**config.mk**
```make
export PLATFORM = asap7
export DESIGN_NAME = branch_resolve_queue
export DESIGN_NICKNAME = d
export VERILOG_FILES = /design/src/rtl/branch_resolve_queue.sv
export SDC_FILE = /design/constraint.sdc
export NUM_CORES = 1
export LEC_CHECK = 0
export BUFFER_PORTS_ARGS = -buffer_cell BUFx4_ASAP7_75t_R
export CORE_MARGIN = 1.5
export CORE_UTILIZATION = 40
export CORNER = TC
export CTS_CLUSTER_SIZE = 12
export DETAILED_ROUTE_END_ITERATION = 8
export SLEW_MARGIN = 0
export SYNTH_ARGS = -nofsm -noshare
export SYNTH_HDL_FRONTEND = slang
export SYNTH_SLANG_ARGS = --single-unit
```
**constraint.sdc**
```tcl
# times in ps, capacitances in fF
create_clock -name clk -period 580 [get_ports clk]
set_input_delay 29 -clock clk [delete_from_list [all_inputs] [get_ports clk]]
set_output_delay 29 -clock clk [all_outputs]
set_load 5 [all_outputs]
```
**src/rtl/branch_resolve_queue.sv**
```systemverilog
// ============================================================================
// Module   : branch_resolve_queue
// Purpose  : In-order queue of predicted branches. It checks the head entry
//            at execute, then drives predictor training plus flush/redirect.
//            Optional macro BRANCH_STATS_EN builds the resolve and
//            mispredict counters.
// Revision : 1.0 - initial release
// ============================================================================
`default_nettype none

module branch_resolve_queue #(
    parameter int DEPTH      = 4,
    parameter int ADDR_WIDTH = 32
) (
    input  logic                      clk,
    input  logic                      reset,
    input  logic                      fetch_valid,
    input  logic [ADDR_WIDTH-1:0]     fetch_pc,
    input  logic                      fetch_pred,
    input  logic [ADDR_WIDTH-1:0]     fetch_target,
    output logic                      fetch_ready,
    input  logic                      ex_valid,
    input  logic                      ex_taken,
    input  logic [ADDR_WIDTH-1:0]     ex_target,
    input  logic                      ext_flush,
    output logic                      upd_valid,
    output logic                      upd_taken,
    output logic                      mispredict,
    output logic [ADDR_WIDTH-1:0]     redirect_pc,
    output logic [$clog2(DEPTH):0]    occupancy,
    output logic                      err_underflow,
    output logic [31:0]               stat_resolved,
    output logic [31:0]               stat_mispredict
);

    localparam int IW = $clog2(DEPTH);
    localparam int PW = IW + 1;

    logic [ADDR_WIDTH-1:0] r_pc   [DEPTH];
    logic [ADDR_WIDTH-1:0] r_tgt  [DEPTH];
    logic                  r_pred [DEPTH];

    logic [PW-1:0]         r_wptr;
    logic [PW-1:0]         r_rptr;
    logic                  r_upd_valid;
    logic                  r_upd_taken;
    logic                  r_mispredict;
    logic [ADDR_WIDTH-1:0] r_redirect_pc;
    logic                  r_err_underflow;

    logic [PW-1:0]         w_count;
    logic                  w_full;
    logic                  w_empty;
    logic                  w_push;
    logic                  w_resolve;
    logic                  w_mis;
    logic [ADDR_WIDTH-1:0] w_head_pc;
    logic [ADDR_WIDTH-1:0] w_head_tgt;
    logic                  w_head_pred;

    // The pointers carry one extra wrap bit, so their difference is the
    // entry count even when both sit on the same slot.
    assign w_count     = r_wptr - r_rptr;
    assign w_full      = (w_count == PW'(DEPTH));
    assign w_empty     = (w_count == '0);
    assign w_push      = fetch_valid && !w_full;
    assign w_resolve   = ex_valid && !w_empty && !ext_flush;

    assign w_head_pc   = r_pc[r_rptr[IW-1:0]];
    assign w_head_tgt  = r_tgt[r_rptr[IW-1:0]];
    assign w_head_pred = r_pred[r_rptr[IW-1:0]];

    assign w_mis = w_resolve &&
                   ((w_head_pred != ex_taken) ||
                    (w_head_pred && ex_taken && (w_head_tgt != ex_target)));

    // The payload needs no reset. A write that is discarded by a same-cycle
    // clear lands in a slot that is unreachable until it is rewritten.
    always_ff @(posedge clk) begin
        if (w_push) begin
            r_pc[r_wptr[IW-1:0]]   <= fetch_pc;
            r_tgt[r_wptr[IW-1:0]]  <= fetch_target;
            r_pred[r_wptr[IW-1:0]] <= fetch_pred;
        end
    end

    always_ff @(posedge clk) begin
        if (reset) begin
            r_wptr          <= '0;
            r_rptr          <= '0;
            r_upd_valid     <= 1'b0;
            r_upd_taken     <= 1'b0;
            r_mispredict    <= 1'b0;
            r_redirect_pc   <= '0;
            r_err_underflow <= 1'b0;
        end else begin
            r_upd_valid  <= w_resolve;
            r_upd_taken  <= w_resolve && ex_taken;
            r_mispredict <= w_mis;
            if (w_mis) begin
                r_redirect_pc <= ex_taken ? ex_target
                                          : (w_head_pc + ADDR_WIDTH'(4));
            end
            if (ex_valid && w_empty && !ext_flush) begin
                r_err_underflow <= 1'b1;
            end
            if (ext_flush || w_mis) begin
                r_wptr <= '0;
                r_rptr <= '0;
            end else begin
                if (w_push) begin
                    r_wptr <= r_wptr + PW'(1);
                end
                if (w_resolve) begin
                    r_rptr <= r_rptr + PW'(1);
                end
            end
        end
    end

`ifdef BRANCH_STATS_EN
    logic [31:0] r_stat_resolved;
    logic [31:0] r_stat_mispredict;

    always_ff @(posedge clk) begin
        if (reset) begin
            r_stat_resolved   <= '0;
            r_stat_mispredict <= '0;
        end else begin
            if (w_resolve && (r_stat_resolved != 32'hFFFF_FFFF)) begin
                r_stat_resolved <= r_stat_resolved + 32'd1;
            end
            if (w_mis && (r_stat_mispredict != 32'hFFFF_FFFF)) begin
                r_stat_mispredict <= r_stat_mispredict + 32'd1;
            end
        end
    end

    assign stat_resolved   = r_stat_resolved;
    assign stat_mispredict = r_stat_mispredict;
`else
    assign stat_resolved   = 32'd0;
    assign stat_mispredict = 32'd0;
`endif

    assign fetch_ready   = !w_full;
    assign occupancy     = w_count;
    assign upd_valid     = r_upd_valid;
    assign upd_taken     = r_upd_taken;
    assign mispredict    = r_mispredict;
    assign redirect_pc   = r_redirect_pc;
    assign err_underflow = r_err_underflow;

endmodule

`default_nettype wire

```
==> results of run 1 <==
[cell usage in the layout (no fill, tap or decap), types with 28 or more instances in the layout]
| cell type | instances |
|---|---|
| AOI211x1 | 37 |
| OA211x2 | 94 |
| AO21x1 | 298 |
| DFFHQNx1 | 302 |
| BUFx4 | 142 |
| INVx1 | 119 |
| OR2x2 | 41 |
| AO211x2 | 28 |
| NAND2x1 | 135 |
| BUFx2 | 282 |
| AND2x2 | 122 |
| TIELOx1 | 64 |
| NOR2x1 | 183 |
| OA21x2 | 89 |
[worst max-delay path by stage]
stage / startpoint / cells after the start / slack, ps / to
3_3_place_gp: flip-flop / 9 / 34 / redirect_pc[20]$_SDFFE_PP0P_
2_1_floorplan: r_wptr[1]$_SDFFE_PP0P_ / 13 / 107 / r_pc[3][10]$_DFFE_PP_
5_1_grt: flip-flop / 10 / 2 / redirect_pc[25]$_SDFFE_PP0P_
4_1_cts: flip-flop / 10 / 15 / redirect_pc[20]$_SDFFE_PP0P_
6_report: flip-flop / 11 / -43 / r_wptr[0]$_SDFFE_PP0P_
3_5_place_dp: flip-flop / 10 / 20 / redirect_pc[20]$_SDFFE_PP0P_
[area by class of cell]
cell class | instances | area share [%]
Clock buffer | 40 | 3.40
Clock inverter | 1 | 0.113
Inverter | 121 | 1.88
Multi-Input combinational cell | 1271 | 46.9
Sequential cell | 304 | 31.2
Tap cell | 182 | 1.87
Tie cell | 64 | 0.984
Timing Repair Buffer | 448 | 13.7
[worst min-delay path: stages]
cell	delay, ps
BUFx2	15
BUFx4	25
BUFx2	23
AO21x1	22
[cells by family after synthesis]
kind of cell | Yosys count | share of synthesized area [%]
AO/OA/AOI/OAI | 642 | 29.9
XOR/XNOR | 32 | 2.10
adder cells (fa/ha/maj) | 1 | 0.0835
buffers and inverters | 326 | 9.15
flip-flops | 304 | 36.3
other | 1 | 0.0179
AND/OR/NAND/NOR | 596 | 22.4
[what timing repair did]
| action | 4_1_cts | 5_1_grt |
|---|---|---|
| endpoints found under the hold margin | 295 | 1 |
| hold buffers | 270 | 1 |
| setup buffers | 0 | 2 |
| gates resized for setup | 0 | 3 |
| setup endpoints to repair | 0 | 29 |
[per-stage QoR]
stage	TNS, ps	std cells	hold slack [ps]	total power, mW
floorplan	0	1965	35.1	1.26
global placement	0	2116	55.7	1.33
detailed placement	0	2116	55.8	1.33
CTS	0	2427	0.00258	1.95
global route	0	2431	0.359	2.01
finish	-1167	2431	5.14	1.95
[cells in the mapped netlist (3+ instances only)]
cell type    n
OA31x2       4
NAND2x1    135
OR2x2       41
AO31x2       9
OAI22x1      5
AOI211x1    37
AOI21x1     19
AND2x2     122
AND5x1       5
AND2x4       3
NOR2x1     183
BUFx4f       6
OA22x2      10
AO22x1       6
BUFx3       16
AND3x1      26
AO211x2     28
DFFHQNx1   304
OAI21x1     21
OA222x2      7
OA211x2     94
XNOR2x2     20
AO21x1     298
NAND3x1     11
OA21x2      89
OR4x1       11
NOR3x1      10
BUFx2      169
XOR2x2      12
AOI22x1      9
BUFx12f      5
INVx1      119
OR5x1        6
OR3x1       23
AND4x1      18
BUFx6f       9
[power groups by stage]
stage	combinational, mW	sequential (mW)	clock [mW]
finish	0.505	0.862	0.583
global route	0.529	0.867	0.611
CTS	0.502	0.862	0.589
detailed placement	0.451	0.878	0
global placement	0.447	0.878	0
floorplan	0.394	0.871	0
[metal layers]
layer / part of all wire [%] / GRT usage, % / routed length [um]
M7: 0 / 0 / 0
M6: 0 / 0 / 0
M5: 2.7 / 1.79 / 166
M4: 7.7 / 1.69 / 477
M3: 46 / 18.3 / 2830
M2: 44 / 23.6 / 2680
[flip-flops by register name, indices dropped and copies added, names as in the netlist, named ones only]
name	cells
r_pc	128
r_tgt	128
redirect_pc	32
r_pred	4
r_rptr	3
r_wptr	3
err_underflow	1
mispredict	1
upd_taken	1
upd_valid	1
==> impl_metrics.toml, run 1 <==
[logic_synthesis]
avgSynthCellArea_um2 = 0.128
yosys_warnings = 1
yosys.area.top_type = "DFFHQNx1"
syn-cell-area_um2 = 244
async_reset_ff_share_pct = 0
synth_cell_types = 46
synth_top_area_share_pct = 36.3
synth_ff_type = "DFFHQNx1"
yosysSeqAreaShare_pct = 36.3
ys_ff_latch = 304
synthCells = 1902
yosys-top-cells-area = "DFFHQNx1, AO21x1, NOR2x1"

[pwr]
seq_power_share_pct = 44.2
p_comb_share_pct = 25.9
switching_power_mw = 0.525
p_clk_share_pct = 29.9
sw_frac_of_total_pct = 26.9
p_leak_nw = 255
p_per_area_mw_per_mm2 = 6860
p_int_mw = 1.43
vdd_ir_drop_max_v = 0.00273

[setup_path]
critPathMaxFanout = 123
path_buf_inv = 4
arrival_ps = 707
cp-end-kind = "flip-flop"
path_delay_family = "compound AO/OA/AOI/OAI gates"
critPathKind = "reg -> reg"
start_kind = "flip-flop"
max_stage_delay_ps = 79
worstRegToRegCells = 11
crit_top_cell = "BUFx24"
timing.reg2reg.setup_slack_ps = -43
crit_chain = "BUFx24 -> BUFx24 -> OA211x2 -> AO21x1 -> XOR2x2 -> OR4x2 -> NOR2x2 -> AO21x2 -> BUFx6f -> AND4x1 -> BUFx2"
worstPathRequired_ps = 663
cp_slowest_cell = "DFFHQNx3"
reg2reg_to = "r_wptr[0]$_SDFFE_PP0P_"

[floorplan]
die_h_um = 27.7
dieArea_um2 = 768
start_util_pct = 40.3
core_area_um2 = 606
die_w_um = 27.7
ios = 207
fp-row-count = 91

[sta]
fmax_mhz = 1600
maxSlewViolCount = 0
post-route-min-period_ps = 623
finalCritPeriodShare_pct = 107
fin_ws_ps = -43.4
fin_skew_ps = 9.90
hold_violations = 0
rsz0062_at_grt = "no"
slew_headroom_pct = 4.19
finalSetupViolCount = 40
worst_slew_pin_slew_ps = 307

[cells_and_area]
area_delta_synth_final_pct = 16.4
insertedDiodeCount = 0
drive_above_1_share_pct = 41.7
nets = 2343
post-route-cell-area_um2 = 284
multi_input_area_um2 = 133
seq_area_um2 = 88.7
n_fill_cell = 3049
final_util_pct = 46.9

[hold_path]
holdPathEnd = "r_tgt[3][3]$_DFFE_PP_"
min_path_type = "in -> reg"
worstHoldStart = "fetch_target[3]"
min_path_cells = 4

[clock_network]
tritoncts = "done"
cts_root_buf = "BUFx8"
clock-sinks = 304
cts.path.max_buffers = 3
path_clk_slew_ps = 12
h-tree-depth = 1
clk_latency_ps = 99
cts-buffers-inserted = 29

[drt]
via_per_inst = 7.38
drc = 0
routed-via-count = 17900
wire_per_inst_um = 2.53
dr.pass1.iters = 4
totalWireLength_mm = 6.16
ant_nets = 0
first_iter_violations = 300

[place]
portBuffers = 142
dp_hpwl_mm = 4.28
preCtsSetupSlack_ps = 19.5
placed_area_um2 = 254
gp_congestion = 0.597

[job]
cap_violations = 0

[status]
violations = "negative setup slack"
status = "finished with violations"

[global_route]
grt-ovfl-total = 0
grt_max_degree = 171
track_usage_pct = 9.35
grt_pass1_vias = 16200
grt_first_pass_wirelength_mm = 9.16
(Power assumes the default switching activity.)
==> run 2: changes to the inputs <==
- CORE_ASPECT_RATIO: not set -> 1.75
- CORE_MARGIN: 1.5 -> 3
- PLACE_DENSITY: not set -> 0.58
==> run 2 against run 1 <==
  * The run now ends clean
  * Clock power hardly changed
  * Critical path depth is 1 lower
  * Sequential power hardly changed
  * Die area is 24% higher
  * Worst setup slack better by 72 ps
  * Largest cell class unchanged
  * Largest power group unchanged
==> impl_metrics.toml, run 2 (synthesis gave the netlist of run 1 again) <==
[pwr]
p_per_area_mw_per_mm2 = 6820
p_clk_share_pct = 30.0
vdd_ir_drop_max_v = 0.00341
sw_frac_of_total_pct = 27.0
p_leak_nw = 254
switching_power_mw = 0.527
p_int_mw = 1.43
seq_power_share_pct = 44.2
power_mw = 1.96
p_comb_share_pct = 25.8

[setup_path]
timing.reg2reg.setup_slack_ps = 28
worstPathRequired_ps = 664
arrival_ps = 636
cp-end-kind = "flip-flop"
critPathKind = "reg -> reg"
reg2reg_to = "r_wptr[0]$_SDFFE_PP0P_"
critPathMaxFanout = 30
worstRegToRegCells = 10
start_kind = "flip-flop"

[cells_and_area]
fin_cells = 2497
layout_commonest_cell = "DFFHQNx1"
area_delta_synth_final_pct = 17.3
nets = 2350
insertedDiodeCount = 0
drive_above_1_share_pct = 41.8
post-route-cell-area_um2 = 287
final_util_pct = 47.5
n_fill_cell = 3119
mostFrequentLayoutCells = "DFFHQNx1, AO21x1, BUFx2"

[floorplan]
ios = 207
start_util_pct = 40.5
die_w_um = 24.7
fp-row-count = 120
core_area_um2 = 604
die_h_um = 38.7
dieArea_um2 = 955

[sta]
hold_violations = 0
whs_ps = 3.28
fin_skew_ps = 9.79
finalCritPeriodShare_pct = 95.1
worst_slew_pin_slew_ps = 225
maxSlewViolCount = 0
rsz0062_at_grt = "no"
post-route-min-period_ps = 552
fin_tns_setup_ps = 0
fmax_mhz = 1810
fin_ws_ps = 28.2
finalSetupViolCount = 0
slew_headroom_pct = 29.7

[clock_network]
tritoncts = "done"
h-tree-depth = 1
path_clk_slew_ps = 12
clock-sinks = 304
clk_latency_ps = 99
cts.path.max_buffers = 3
cts-buffers-inserted = 29
cts_root_buf = "BUFx8"

[drt]
via_per_inst = 7.18
dr.pass1.iters = 4
totalWireLength_mm = 6.70
first_iter_violations = 322
wire_per_inst_um = 2.68
ant_nets = 0
drc = 0
routed-via-count = 17900

[global_route]
track_usage_pct = 8.13
grt-ovfl-total = 0
grt_max_degree = 95
grt_first_pass_wirelength_mm = 9.78
grt_pass1_vias = 16500

[job]
cap_violations = 0

[hold_path]
worstHoldStart = "fetch_target[30]"
holdPathEnd = "r_tgt[1][30]$_DFFE_PP_"
min_path_cells = 4
min_path_type = "in -> reg"

[place]
portBuffers = 142
preCtsSetupSlack_ps = 46.3
placed_area_um2 = 257
dp_hpwl_mm = 4.94
gp_congestion = 0.606
dp_cells = 2180

[status]
status = "complete, no violations"
-- run 2: cell type report --
| cell class | instances | area [um^2] | area share (%) |
|---|---|---|---|
| multi-input combinational | 1271 | 133 | 46.5 |
| sequential | 304 | 88.7 | 30.9 |
| timing repair buffer | 455 | 39.4 | 13.8 |
| clock buffer | 41 | 9.74 | 3.40 |
| tap | 240 | 7.00 | 2.44 |
| inverter | 121 | 5.34 | 1.86 |
| tie | 64 | 2.80 | 0.977 |
| clock inverter | 1 | 0.321 | 0.112 |
-- run 2: how the worst max path moves through the flow --
stage | startpoint | end | slack (ps) | cells past startpoint
detailed placement | flip-flop | redirect_pc[7]$_SDFFE_PP0P_ | 46 | 10
global placement | flip-flop | redirect_pc[17]$_SDFFE_PP0P_ | 54 | 10
finish | flip-flop | r_wptr[0]$_SDFFE_PP0P_ | 28 | 10
CTS | flip-flop | r_wptr[0]$_SDFFE_PP0P_ | 36 | 10
global route | flip-flop | r_wptr[0]$_SDFFE_PP0P_ | 20 | 10
floorplan | r_wptr[1]$_SDFFE_PP0P_ | r_pc[3][10]$_DFFE_PP_ | 107 | 13
-- run 2: worst max-delay path, stage by stage, from the launching register on --
cell	delay (ps)
DFFHQNx3	91
INVx3	38
BUFx6f	36
AO21x1	39
OA22x2	30
AND5x1	41
AND4x1	38
AND5x2	58
AO21x2	78
AND4x1	48
BUFx2	19
-- run 2: per-layer routing --
metal	vias to the layer above	GRT usage, %	wire, um
M1	7048	-	-
M4	148	2.46	587
M5	0	2.72	334
M3	846	18.1	3440
M7	-	0	0
M2	9876	15.8	2340
M6	0	0	0
-- run 2: what timing repair did --
action,4_1_cts,5_1_grt
resized for setup,0,0
endpoints found under the hold margin,296,1
setup buffers,0,0
hold buffers,274,1
setup endpoints to repair,0,0
-- run 2: power by group through the flow --
stage	clock [mW]	sequential [mW]	combinational [mW]
2_1_floorplan	0	0.871	0.394
3_3_place_gp	0	0.882	0.448
3_5_place_dp	0	0.881	0.452
4_1_cts	0.592	0.865	0.503
5_1_grt	0.613	0.869	0.529
6_report	0.586	0.864	0.505
